### config.mk
export PLATFORM = asap7
export DESIGN_NAME = pe_node_if
export DESIGN_NICKNAME = d
export VERILOG_FILES = /design/src/rtl/pe_node_if.sv
export SDC_FILE = /design/constraint.sdc
export NUM_CORES = 1
export LEC_CHECK = 0
export ABC_AREA = 1
export BUFFER_PORTS_ARGS = -buffer_cell BUFx2_ASAP7_75t_R
export CAP_MARGIN = 20
export CORE_UTILIZATION = 60
export CORNER = TC
export DETAILED_ROUTE_END_ITERATION = 12
export PLACE_DENSITY = 0.81
export SLEW_MARGIN = 20
export SYNTH_ARGS = -nofsm -noshare
export SYNTH_HDL_FRONTEND = slang
export SYNTH_SLANG_ARGS = --single-unit
### constraint.sdc
# times in ps, capacitances in fF
create_clock -name clk -period 330 [get_ports clk]
set_input_delay 66 -clock clk [delete_from_list [all_inputs] [get_ports clk]]
set_output_delay 66 -clock clk [all_outputs]
set_load 0.5 [all_outputs]
### src/rtl/pe_node_if.sv
// ============================================================================
//  Module   : pe_node_if
//  Brief    : NoC processing-element endpoint. Queues ingress flits, adds
//             DATA_INC to the payload and returns the result to the scheduler
//             node with the original packet number. Optional feature macro:
//             PE_ADDR_CHECK_EN (drop and count misaddressed flits).
//  Revision : 1.0 - initial release
// ============================================================================
`default_nettype none

module pe_node_if #(
    parameter int X_SIZE      = 2,
    parameter int Y_SIZE      = 2,
    parameter int PCK_NUM     = 4,
    parameter int DATA_WIDTH  = 16,
    parameter int TOTAL_WIDTH = 24,
    parameter int X_COORD     = 1,
    parameter int Y_COORD     = 0,
    parameter int RET_X       = 0,
    parameter int RET_Y       = 0,
    parameter int FIFO_AW     = 2,
    parameter int PROC_CYCLES = 2,
    parameter int DATA_INC    = 1
) (
    input  logic                   clk,
    input  logic                   rst,
    input  logic                   i_valid,
    input  logic [TOTAL_WIDTH-1:0] i_data,
    output logic                   o_ready,
    output logic                   o_valid,
    output logic [TOTAL_WIDTH-1:0] o_data,
    input  logic                   i_ready,
    output logic                   o_busy,
    output logic [7:0]             o_drop_cnt
);

    localparam int c_DEPTH    = 2 ** FIFO_AW;
    localparam int c_PCK_LSB  = X_SIZE + Y_SIZE;
    localparam int c_DATA_LSB = c_PCK_LSB + PCK_NUM;
    localparam int c_FIFO_W   = DATA_WIDTH + PCK_NUM;
    localparam int c_CNT_W    = (PROC_CYCLES > 1) ? $clog2(PROC_CYCLES) : 1;

    localparam logic [1:0] c_IDLE    = 2'd0;
    localparam logic [1:0] c_COMPUTE = 2'd1;
    localparam logic [1:0] c_SEND    = 2'd2;

    logic [1:0]             r_state;
    logic [1:0]             w_state_nxt;
    logic [FIFO_AW:0]       r_wr_ptr;
    logic [FIFO_AW:0]       r_rd_ptr;
    logic [c_FIFO_W-1:0]    r_mem [c_DEPTH];
    logic [c_CNT_W-1:0]     r_cnt;
    logic [DATA_WIDTH-1:0]  r_work_data;
    logic [PCK_NUM-1:0]     r_work_pck;
    logic                   r_valid;
    logic [TOTAL_WIDTH-1:0] r_data;
    logic                   w_full;
    logic                   w_empty;
    logic                   w_accept;
    logic                   w_addr_ok;
    logic                   w_push;
    logic                   w_pop;
    logic                   w_load_out;
    logic                   w_send_done;
    logic [c_FIFO_W-1:0]    w_head;
    logic [DATA_WIDTH-1:0]  w_result;

    // Wrap bit distinguishes full from empty when the index bits match.
    assign w_empty  = (r_wr_ptr == r_rd_ptr);
    assign w_full   = (r_wr_ptr[FIFO_AW] != r_rd_ptr[FIFO_AW]) &&
                      (r_wr_ptr[FIFO_AW-1:0] == r_rd_ptr[FIFO_AW-1:0]);
    assign o_ready  = !w_full && !rst;
    assign w_accept = i_valid && o_ready;
    assign w_push   = w_accept && w_addr_ok;
    assign w_head   = r_mem[r_rd_ptr[FIFO_AW-1:0]];
    assign w_result = r_work_data + DATA_WIDTH'(DATA_INC);

    assign o_valid = r_valid;
    assign o_data  = r_data;
    assign o_busy  = (r_state != c_IDLE) || !w_empty;

`ifdef PE_ADDR_CHECK_EN
    logic [7:0] r_drop_cnt;

    assign w_addr_ok = (i_data[X_SIZE-1:0] == X_SIZE'(X_COORD)) &&
                       (i_data[X_SIZE +: Y_SIZE] == Y_SIZE'(Y_COORD));

    always_ff @(posedge clk) begin
        if (rst) begin
            r_drop_cnt <= 8'd0;
        end else if (w_accept && !w_addr_ok && (r_drop_cnt != 8'hFF)) begin
            r_drop_cnt <= r_drop_cnt + 8'd1;
        end
    end

    assign o_drop_cnt = r_drop_cnt;
`else
    assign w_addr_ok  = 1'b1;
    assign o_drop_cnt = 8'd0;
`endif

    always_ff @(posedge clk) begin
        if (rst) begin
            r_state <= c_IDLE;
        end else begin
            r_state <= w_state_nxt;
        end
    end

    always_comb begin
        w_state_nxt = r_state;
        w_pop       = 1'b0;
        w_load_out  = 1'b0;
        w_send_done = 1'b0;
        case (r_state)
            c_IDLE: begin
                if (!w_empty) begin
                    w_pop       = 1'b1;
                    w_state_nxt = c_COMPUTE;
                end
            end
            c_COMPUTE: begin
                if (r_cnt == '0) begin
                    w_load_out  = 1'b1;
                    w_state_nxt = c_SEND;
                end
            end
            c_SEND: begin
                // r_valid is always set in SEND, so i_ready alone completes it.
                if (i_ready) begin
                    w_send_done = 1'b1;
                    if (!w_empty) begin
                        w_pop       = 1'b1;
                        w_state_nxt = c_COMPUTE;
                    end else begin
                        w_state_nxt = c_IDLE;
                    end
                end
            end
            default: w_state_nxt = c_IDLE;
        endcase
    end

    // Storage array carries no reset; pointers alone define its contents.
    always_ff @(posedge clk) begin
        if (w_push) begin
            r_mem[r_wr_ptr[FIFO_AW-1:0]] <= i_data[TOTAL_WIDTH-1:c_PCK_LSB];
        end
    end

    always_ff @(posedge clk) begin
        if (rst) begin
            r_wr_ptr    <= '0;
            r_rd_ptr    <= '0;
            r_cnt       <= '0;
            r_work_data <= '0;
            r_work_pck  <= '0;
            r_valid     <= 1'b0;
            r_data      <= '0;
        end else begin
            if (w_push) begin
                r_wr_ptr <= r_wr_ptr + 1'b1;
            end
            if (w_pop) begin
                r_rd_ptr    <= r_rd_ptr + 1'b1;
                r_work_data <= w_head[c_FIFO_W-1 -: DATA_WIDTH];
                r_work_pck  <= w_head[PCK_NUM-1:0];
                r_cnt       <= c_CNT_W'(PROC_CYCLES - 1);
            end else if ((r_state == c_COMPUTE) && (r_cnt != '0)) begin
                r_cnt <= r_cnt - 1'b1;
            end
            if (w_load_out) begin
                r_valid <= 1'b1;
                r_data  <= {w_result, r_work_pck, Y_SIZE'(RET_Y), X_SIZE'(RET_X)};
            end else if (w_send_done) begin
                r_valid <= 1'b0;
            end
        end
    end

endmodule

`default_nettype wire
# After elaboration in Yosys (flattened, before gate mapping)
# Memory sizes are Yosys's and may differ from the RTL's. A register that Yosys moved wholly into a read port is not among the register bits.
# Index checks and enable logic that the tools add are counted.
[totals] register_bits=30 ramBits=80 inputBits=28 output_inout_bits=35 word_cells=50 mem_count=1
[classes] add_sub_neg=4 n_eq_ne=8 n_mux=18 n_reduce_logical=13
[memory_table] name="r_mem" words=4 width=20 rd=1 rd_clocked_by_memory_dff=1 wr=1 line="51" source="logic [c_FIFO_W-1:0] r_mem [c_DEPTH];"
[ops] op="16-bit by 1-bit adder with 16-bit output, second input constant" n=1
[ops] op="1-bit two-way mux" n=13
[ops] op="3-bit by 1-bit adder with 3-bit output, second input constant" n=2
[ops] op="2-bit two-way mux" n=3
[ops] op="2-bit != test, second input constant" n=3
[ops] op="2-bit one-hot mux with 3 select lines" n=1
[ops] op="2-bit nonzero test" n=3
[ops] op="1-bit logical AND" n=4
[ops] op="3-bit equality test" n=1
[ops] op="1-bit zero test" n=3
[ops] op="3-bit AND reduction" n=1
[ops] op="2-bit by 1-bit equality test with 1-bit output, second input constant" n=1
[ops] op="2-bit equality test" n=1
[ops] op="2-bit equality test, second input constant" n=1
[ops] op="2-bit zero test" n=1
[ops] op="1-bit one-hot mux with 2 select lines" n=1
[ops] op="1-bit logical OR" n=1
[ops] op="1-bit != test" n=1
[ops] op="1-bit subtractor, second input constant" n=1

# Longest topological paths before layout
# Gate-level depths: netlist (run 1).
[logic_depth] ltp_word=7 ltp_mapped=9 ltp_nobuf=7

# Worst setup path before layout (run 1)
# Ideal clock, no wire load.
[synth_path] path_kind="flip-flop to flip-flop" start="reg r_rd_ptr[1]" end="mem r_mem[1][0] (netlist name)" setup_time_ps=20.5 arrival_time_ps=238.5 required_ps=309.5 setup_slack_ps=71.1 stages_incl_launch_ff=10 path_buffers=3 period_less_slack_ps=258.9 path_cell_list="DFFHQNx1 BUFx6f XNOR2x2 NAND2x1 OAI21x1 NOR2x1 BUFx6f BUFx5 NAND3x1 NAND2x2"
[synth_between] elab_chain_len=7
[synth_lines] item="from (decl)" line="50" source="logic [FIFO_AW:0] r_rd_ptr;"
[synth_lines] item="from (signal assigned)" line="165" source="r_rd_ptr <= r_rd_ptr + 1'b1;"
[synth_lines] item="2-bit equality test" line="71" source="(r_wr_ptr[FIFO_AW-1:0] == r_rd_ptr[FIFO_AW-1:0]);"
[synth_lines] item="1-bit logical AND" line="70" source="assign w_full = (r_wr_ptr[FIFO_AW] != r_rd_ptr[FIFO_AW]) &&"
[synth_lines] item="1-bit zero test" line="72" source="assign o_ready = !w_full && !rst;"
[synth_lines] item="1-bit logical AND" line="72"
[synth_lines] item="1-bit logical AND" line="73" source="assign w_accept = i_valid && o_ready;"
[synth_lines] item="1-bit two-way mux" line="146" source="if (w_push) begin"
[synth_lines] item="1-bit two-way mux (implied by the code)" line="147" source="r_mem[r_wr_ptr[FIFO_AW-1:0]] <= i_data[TOTAL_WIDTH-1:c_PCK_LSB];"
[synth_lines] item="to (decl)" line="51"
# No other way between the ends.

# Final worst setup path (run 1)
[layout_path] start="reg r_rd_ptr[0]" end="out o_busy"
[layout_between] elab_chain_len=3
[layout_lines] item="3-bit equality test" line="69" source="assign w_empty = (r_wr_ptr == r_rd_ptr);"
[layout_lines] item="1-bit zero test"
[layout_lines] item="1-bit logical OR" line="80" source="assign o_busy = (r_state != c_IDLE) || !w_empty;"
[layout_lines] item="to (decl)" line="33" source="output logic o_busy,"
# No other way between the ends.

==> run summary, run 1 <==
Hold EP -> o_valid
prevailing post-synth register cell -> DFFHQNx1
DR WL M3 -> 865 um
final hold viol count -> 0
# rows -> 51
Vias/cell -> 6.550
Comb pwr share -> 37.7%
chip width -> 15.85 um
fin crit period -> 322.6 ps
reg2reg setup slack -> 33 ps
crit end category -> output port
Vert. Die Dim -> 15.85 um
cells after synthesis -> 868
Worst Max-Slew Pin Slew -> 119.1 ps
cell taking the most area after synthesis -> DFFHQNx1
worst-path cell chain -> XNOR2x2 > NAND2x2 > OR4x1 > BUFx2
final hold slack -> 6.636 ps
DRT iter0 DRCs -> 72
status -> finished, final reports clean
Hold Crit Class -> in2reg
async set-reset flop share out of synthesis -> 0%
IO Pins -> 63
share of layout cells above drive strength 1 -> 27.73%
CTS clk-pin slew, worst paths -> 15 ps
highest clock rate -> 3100 MHz
Area growth syn-to-layout -> 7.384%
Longest Clk Path Bufs -> 2
root buf cell -> BUFx4
Detail Placement HPWL -> 1227 um
M4 wire length -> 167 um
vias in the first global route -> 6183
syn avg cell area -> 0.1326 sq um
final core occ -> 64.94%
WP data arrival -> 257 ps
core area -> 190.4 sq um
final wirelength -> 1756 um
Hold Crit Start -> rst
worst vdd ir -> 5662 uV
CP peak stage delay -> 70 ps
Reg2Reg Depth -> 9
ant diodes -> 0
Final Skew -> 5.199 ps
Crit Reg-Reg Endpoint -> r_mem[3][18]
Starting Density -> 60.47%
largest cells by area after synthesis -> DFFHQNx1, OAI21x1, NAND3x1
Total GRT Usage -> 9.124%
Static Leak -> 105.0 nW
first-pass GRT wire length -> 2915 um
Seq/Total Area, Yosys -> 32.93%
CP startpoint kind -> register
fillers -> 919
Yosys reg bits -> 130
Num CTS Buffers -> 17
clock share of power -> 27.2%
die area -> 251.2 sq um
CTS Hold Bufs -> 0
Netlist Area Pre-Place -> 115.1 sq um
final net count -> 920
Pwr Density -> 17400 mW/mm^2
Net Sw Frac -> 33.13%
drt pass-1 iters -> 3
fin. max-slew vios -> 0
Critical Path RT -> 264 ps
CTS sink cnt -> 130
Port Buffers -> 46
post-synthesis cell type count -> 26
GR Overflow Total -> 0
drt drc -> 0
Via Count -> 6596
unrepaired setup endpoints after global routing -> yes
Max Cap Viol -> 0
fin crit share -> 97.74%
Sw Pwr -> 0.7125 mW
largest net degree at the start of global routing -> 40
multi-input logic area -> 62.53 sq um
hold depth -> 2
Setup Viol. Count Final -> 0
WS Path Type -> reg2out
Int Pwr -> 1.438 mW
wl on M2 -> 681 um
Sequential cell area -> 37.92 sq um
share of the synthesized area in the top cell type -> 32.93%
CTS H-Tree Depth -> 4
critical path peak fanout -> 4
Crit-path slowest cell -> DFFHQNx2
Yosys warning count -> 1
Clk Latency, worst-skew pair -> 83 ps
Placer Congestion -> 0.5348
Worst R2R Start -> r_rd_ptr[1]
ANT nets after route -> 0
drt wl/cell -> 1.744 um
Slew HR -> 62.80%
sequential share of power -> 35.1%
CTS tree -> built
routing by layer:
layer,vias to the layer above,share of wire [%],track usage [%]
M6,0,0,0
M1,2760,-,-
M2,3531,39,21.36
M7,-,0,0
M4,36,9.5,2.703
M5,0,2.4,2.396
M3,269,49,18.05
cell families after synthesis:
kind of cell           synth area share [%]
flip-flops                            32.93
AND/OR/NAND/NOR                       29.87
AO/OA/AOI/OAI                         22.15
XOR/XNOR                              2.255
other                               0.03800
buffers and inverters                 12.75
power by group through the flow:
stage / clock network, mW / registers [mW] / logic, mW
after global routing: 0.603 / 0.762 / 0.856
after detailed placement: 0 / 0.773 / 0.804
after global placement: 0 / 0.771 / 0.797
after floorplan: 0 / 0.760 / 0.739
after CTS: 0.589 / 0.756 / 0.814
final: 0.585 / 0.755 / 0.811
flip-flops by register name, summed over array words and instances (netlist names):
register     cells
r_mem           80
r_state          2
o_valid          1
o_data          20
r_wr_ptr         3
r_rd_ptr         3
r_cnt            1
r_work_pck       4
r_work_data     16
synth_stat cells (6+ instances only):
master / number
NAND2x2: 73
AOI22x1: 21
NAND2x1: 29
AO21x1: 33
NOR2x1: 61
NAND3x1: 83
BUFx12f: 8
BUFx2: 66
OAI21x1: 128
DFFHQNx1: 130
INVx1: 129
AOI21x1: 23
BUFx3: 6
AND2x2: 23
OA21x2: 19
XOR2x2: 10
BUFx5: 6
final cells by class:
cell class,instances,area share (%)
multi-input combinational,515,50.59
sequential,130,30.68
timing repair buffer,86,6.063
clock buffer,30,5.096
inverter,130,4.624
tap,102,2.406
tie,12,0.4246
clock inverter,2,0.1180
placed cells by master (no fill, tap or decap), types with 21 or more instances in the layout:
cell type and instances:
BUFx3 30, AO21x1 33, AOI22x1 21, BUFx2 49, AND2x2 23, INVx1 128
OAI21x1 128, NAND2x1 28, AOI21x1 23, NAND2x2 74, DFFHQNx1 129, NAND3x1 83
NOR2x1 61
worst max-delay path, delay by kind of cell, from the launching register on:
family        cells  cell delay (ps)
buf+inv           1               21
xor+xnor          1               38
flops             1               70
simple gates      2               45
worst max-delay path by stage:
| stage | start | endpoint | cells after the start |
|---|---|---|---|
| 2_1_floorplan | r_rd_ptr[1] | r_mem[1][0] | 9 |
| 3_5_place_dp | r_rd_ptr[0] | r_mem[1][3] | 7 |
| 5_1_grt | r_rd_ptr[0] | o_busy | 4 |
| 6_report | r_rd_ptr[0] | o_busy | 4 |
| 3_3_place_gp | r_rd_ptr[0] | r_mem[1][3] | 7 |
| 4_1_cts | r_rd_ptr[0] | o_busy | 4 |
timing repair:
action                                  CTS  global route
pin swaps                                 1             1
hold endpoints to repair                  0             0
endpoints found under the setup margin    2             2
resized for setup                         0             1
setup buffers                             2             1
per-stage QoR:
step           std cells  area [sq um]  setup TNS, ps  setup WS, ps  power, mW
3_5_place_dp         972         116.8              0         33.77      1.577
4_1_cts             1006         123.5              0         4.123      2.158
2_1_floorplan        879         115.6              0         71.06      1.499
3_3_place_gp         972         116.8              0         35.40      1.568
6_report            1007         123.6              0         7.449      2.151
5_1_grt             1007         123.6         -3.055        -3.055      2.221
Power figures use the tool's default switching activity.
==> run 2, diff against run 1 <==
- CORE_UTILIZATION: 60 -> 55
- PLACE_DENSITY: 0.81 -> 0.78
- RECOVER_POWER: not set -> 100
- clock period: 330 -> 260 ps (I/O delays scaled with it)
==> run 2 against run 1 <==
Against the previous run:
- the run now ends with setup timing unresolved
- first-iteration DRC count grew 36%
- clock-buffer cell count shrank 5
- via count grew 8.0%
- clock power grew 11%
- critical path depth grew 1
- cell count grew 6.1%
- largest cell class unchanged
- highest routed layer unchanged
==> run summary, run 2 (same netlist as run 1, synthesis figures left out) <==
status -> complete, but fails checks
Area growth syn-to-layout -> 20.71%
critical path peak fanout -> 4 (unchanged)
Starting Density -> 55.79% (-4.7 points)
Sw Pwr -> 0.9744 mW (+37%)
DRT iter0 DRCs -> 98 (+36%)
Comb pwr share -> 42.8% (+5.1 points)
Num CTS Buffers -> 17 (unchanged)
Pwr Density -> 20190 mW/mm^2 (+16%)
Detail Placement HPWL -> 1318 um (+7.4%)
multi-input logic area -> 68.47 sq um (+9.5%)
reg2reg setup slack -> -36 ps (-69 ps)
Clk Latency, worst-skew pair -> 84 ps (about the same)
worst vdd ir -> 6965 uV (+23%)
Placer Congestion -> 0.5454 (+2.0%)
share of layout cells above drive strength 1 -> 37.01% (+9.3 points)
clock share of power -> 23.1% (-4.1 points)
largest net degree at the start of global routing -> 33 (-18%)
Net Sw Frac -> 34.74% (+1.6 points)
ANT nets after route -> 0 (unchanged)
unrepaired setup endpoints after global routing -> yes
Max Cap Viol -> 0 (unchanged)
die area -> 271.1 sq um (+7.9%)
Layout Cell Area excl Fill -> 138.9 sq um (+12%)
highest clock rate -> 3086 MHz
final wirelength -> 2108 um (+20%)
final hold viol count -> 0 (unchanged)
Slew HR -> 43.91% (-19 points)
CTS tree -> built
drt drc -> 0 (unchanged)
chip width -> 16.47 um (+3.9%)
Critical Path RT -> 208 ps (-56 ps)
first-pass GRT wire length -> 3274 um (+12%)
Placed Area -> 119.6 sq um (+2.4%)
most common cell after layout, fill and taps aside -> DFFHQNx1
drt pass-1 iters -> 4 (+1)
sequential share of power -> 34.2% (-0.9 points)
Sequential cell area -> 37.92 sq um (unchanged)
Total GRT Usage -> 9.648% (+0.52 points)
fin crit share -> 124.6%
CP startpoint kind -> register
Final Skew -> 5.546 ps (+0.3479 ps)
commonest non-fill, non-tap cells in the layout -> DFFHQNx1, INVx1, OAI21x1
CTS sink cnt -> 130 (unchanged)
Vias/cell -> 6.672 (+1.9%)
IO Pins -> 63 (unchanged)
failing checks -> setup timing
vias in the first global route -> 6776 (+9.6%)
crit end category -> output port
ant diodes -> 0 (unchanged)
fin. max-slew vios -> 0 (unchanged)
PnR worst setup slack -> -64.08 ps (-71.53 ps)
TNS Setup -> -2396 ps (-2396 ps)
drt wl/cell -> 1.974 um (+13%)
CTS H-Tree Depth -> 4 (unchanged)
Vert. Die Dim -> 16.47 um (+3.9%)
Worst Max-Slew Pin Slew -> 179.5 ps (+60.43 ps)
power consumption -> 2.805 mW (+30%)
GR Overflow Total -> 0 (unchanged)
fillers -> 880 (-4.2%)
root buf cell -> BUFx4
WS Path Type -> reg2out
Via Count -> 7126 (+8.0%)
fin crit period -> 324.1 ps
core area -> 206.3 sq um (+8.4%)
Hold Crit Class -> in2reg
Static Leak -> 127.2 nW (+21%)
max FFs per register -> 80 (unchanged)
final net count -> 978 (+6.3%)
Int Pwr -> 1.830 mW (+27%)
CTS clk-pin slew, worst paths -> 15 ps (about the same)
Port Buffers -> 46 (unchanged)
WP data arrival -> 272 ps (+16 ps)
Setup Viol. Count Final -> 112 (+112)
Longest Clk Path Bufs -> 2 (unchanged)
# rows -> 53 (+3.9%)
## run 2: cell types whose count changed in the layout (fill, tap and decap cells not counted), sizes merged
| cell | previous run | this run |
|---|---|---|
| BUF | 116 | 168 |
| INV | 132 | 136 |
| NAND2 | 102 | 103 |
## run 2: path summary, 6_finish.rpt
path | from | to | depth (start not counted)
setup / recovery | r_rd_ptr[0] | o_busy | 5
hold / removal | i_data[14] | r_mem[0][10] | 3
setup reg to reg | r_wr_ptr[1] | r_mem[0][1] | 10
hold reg to reg | o_data[5] | o_data[5] | 1
## run 2: critical path, stage by stage (launching register included)
cell and delay, ps:
DFFHQNx2 69, XNOR2x2 35, NAND2x1 12, BUFx3 19, OR4x1 33, BUFx3 19
## run 2: cell type report
type	instances	area share, %
inverter	130	4.124
tie	12	0.3778
clock buffer	25	3.620
clock inverter	6	0.3148
timing repair buffer	143	12.77
multi-input combinational	516	49.28
tap	106	2.225
sequential	130	27.29
## run 2: power groups by stage
stage	clock network (mW)	registers, mW	logic (mW)
floorplan	0	0.965	0.938
global placement	0	0.976	1.07
CTS	0.652	0.959	1.15
finish	0.647	0.959	1.20
global route	0.670	0.968	1.26
detailed placement	0	0.979	1.07
## run 2: routing by layer
metal  wire length (um)  track usage [%]  vias up
M7                    0                0        -
M6                    0                0        0
M5                   46            2.411        0
M4                  184            2.325       36
M3                 1105            20.25      331
M2                  773            21.85     3917
M1                    -                -     2842
## run 2: repair_timing
item,CTS,global route
hold buffers,2,0
resized for setup,85,55
cloned,18,5
pin swaps,46,76
setup buffers,12,9
hold endpoints to repair,2,0
endpoints found under the setup margin,69,110
## run 2: per-stage QoR
| stage | setup slack, ps | util, % | cells | hold slack, ps |
|---|---|---|---|---|
| 3_5_place_dp | -6.943 | 57.98 | 998 | 53.16 |
| 3_3_place_gp | -5.738 | 57.98 | 998 | 53.17 |
| 6_report | -64.08 | 67.35 | 1068 | 4.195 |
| 4_1_cts | -67.69 | 65.15 | 1061 | 0.2258 |
| 5_1_grt | -74.52 | 67.35 | 1068 | 0.1047 |
| 2_1_floorplan | 1.063 | - | 879 | 51.38 |
==> run 3, diff against run 2 <==
- BUFFER_PORTS_ARGS: -buffer_cell BUFx2_ASAP7_75t_R -> -buffer_cell BUFx4_ASAP7_75t_R
- CORE_UTILIZATION: 55 -> 60
- PLACE_DENSITY: 0.78 -> 0.81
- clock period: 260 -> 385 ps (I/O delays scaled with it)
==> run 3 against run 2 <==
Against the previous run:
- the run now ends clean
- non-clock buffer count fell by 76
- routed wire length fell by 16%
- global-route usage shrank 0.49 points
- die area fell by 7.3%
- first-iteration DRC count up 66%
- total power shrank 36%
- critical endpoint unchanged
==> run summary, run 3 (same netlist as run 1, synthesis figures left out) <==
critical path peak fanout -> 12 (+8)
Final Skew -> 4.919 ps (-0.6280 ps)
Net Sw Frac -> 33.86% (-0.88 points)
worst vdd ir -> 4665 uV (-33%)
vias in the first global route -> 6235 (-8.0%)
wl on M2 -> 676 um (-13%)
CTS sink cnt -> 130 (unchanged)
DRT iter0 DRCs -> 163 (+66%)
die area -> 251.2 sq um (-7.3%)
CP startpoint kind -> register
drt pass-1 iters -> 4 (unchanged)
Pwr Density -> 14680 mW/mm^2 (-27%)
final net count -> 901 (-7.9%)
fin crit share -> 95.90%
Num CTS Buffers -> 17 (unchanged)
Setup Viol. Count Final -> 0 (-100%)
Placer Congestion -> 0.5430 (-0.44%)
Max Cap Viol -> 0 (unchanged)
CTS Hold Bufs -> 0 (-2)
Clk Latency, worst-skew pair -> 83 ps (about the same)
final hold viol count -> 0 (unchanged)
clock share of power -> 24.8% (+1.7 points)
# rows -> 51 (-3.8%)
fin. max-slew vios -> 0 (unchanged)
M4 wire length -> 170 um (-7.6%)
Setup Fix Bufs, Post-CTS -> 0 (-12)
sequential share of power -> 36.5% (+2.3 points)
Critical Path RT -> 308 ps (+100 ps)
largest net degree at the start of global routing -> 53 (+61%)
Via Count -> 6614 (-7.2%)
WS Path Type -> reg2out
max FFs per register -> 80 (unchanged)
Static Leak -> 102.7 nW (-19%)
Starting Density -> 60.47% (+4.7 points)
Worst Max-Slew Pin Slew -> 225.5 ps (+46.04 ps)
core area -> 190.4 sq um (-7.7%)
Detail Placement HPWL -> 1184 um (-10%)
status -> finished, final reports clean
crit end category -> output port
most common cell after layout, fill and taps aside -> INVx1
root buf cell -> BUFx4
Area growth syn-to-layout -> 5.966%
highest clock rate -> 2709 MHz
CTS H-Tree Depth -> 4 (unchanged)
ant diodes -> 0 (unchanged)
final wirelength -> 1761 um (-16%)
Comb pwr share -> 38.7% (-4.1 points)
Longest Clk Path Bufs -> 2 (unchanged)
Vias/cell -> 6.694 (+0.33%)
DR WL M3 -> 875 um (-21%)
power consumption -> 1.790 mW (-36%)
first-pass GRT wire length -> 2931 um (-10%)
Hold Crit Class -> in2reg
Total GRT Usage -> 9.155% (-0.49 points)
WP data arrival -> 292 ps (+20 ps)
Slew HR -> 29.53% (-14 points)
ANT nets after route -> 0 (unchanged)
drt drc -> 0 (unchanged)
Vert. Die Dim -> 15.85 um (-3.7%)
GR Overflow Total -> 0 (unchanged)
fin crit period -> 369.2 ps
Sw Pwr -> 0.6063 mW (-38%)
share of layout cells above drive strength 1 -> 25.85% (-11 points)
CTS clk-pin slew, worst paths -> 15 ps (about the same)
chip width -> 15.85 um (-3.7%)
IO Pins -> 63 (unchanged)
CTS tree -> built
drt wl/cell -> 1.782 um (-9.7%)
Int Pwr -> 1.184 mW (-35%)
commonest non-fill, non-tap cells in the layout -> INVx1, DFFHQNx1, OAI21x1
unrepaired setup endpoints after global routing -> no
Port Buffers -> 46 (unchanged)
TNS Setup -> 0 ps (+2396 ps)
CTS resizes -> 0 (-100%)
## run 3: cell type report
class,count,area [sq um]
Clock buffer,27,5.263
Sequential cell,130,37.92
Tie cell,12,0.5249
Fill cell,997,68.38
Multi-Input combinational cell,515,62.48
Clock inverter,5,0.3645
Inverter,130,5.686
Tap cell,102,2.974
Timing Repair Buffer,67,6.765
## run 3: worst paths after layout
check	from	end	slack [ps]	cells after the start
max	r_rd_ptr[0]	o_busy	16	4
min	i_ready	o_valid	30	3
max reg2reg	r_rd_ptr[0]	r_mem[3][9]	27	7
min reg2reg	o_data[6]	o_data[6]	53	1
## run 3: per-stage QoR
stage | area, sq um | instances | hold WS, ps | util [%] | setup WS [ps]
after detailed placement | 116.5 | 956 | 53.03 | 61.22 | 58.65
after CTS | 122.2 | 988 | 27.77 | 64.18 | 13.79
final | 122.0 | 988 | 29.84 | 64.08 | 15.80
after global placement | 116.5 | 956 | 52.68 | 61.22 | 61.81
after floorplan | 115.6 | 879 | 51.38 | - | 126.1
after global routing | 122.0 | 988 | 25.68 | 64.08 | 5.371
## run 3: power by group through the flow
stage	combinational, mW	sequential (mW)	clock [mW]
final	0.693	0.653	0.445
after global routing	0.730	0.659	0.463
after CTS	0.699	0.654	0.449
after detailed placement	0.696	0.667	0
after global placement	0.690	0.666	0
after floorplan	0.634	0.651	0
## run 3: routing by layer
metal	part of all wire [%]	global-route usage, %	vias to the layer above
M1	-	-	2722
M2	38	20.96	3570
M3	50	18.46	278
M4	9.7	3.005	44
M5	2.2	2.165	0
M6	0	0	0
M7	0	0	-
## run 3: worst max-delay path, stage by stage, from the launching register on
cell	delay, ps
DFFHQNx2	91
XNOR2x2	40
NAND2x1	12
OR4x1	37
BUFx4	28
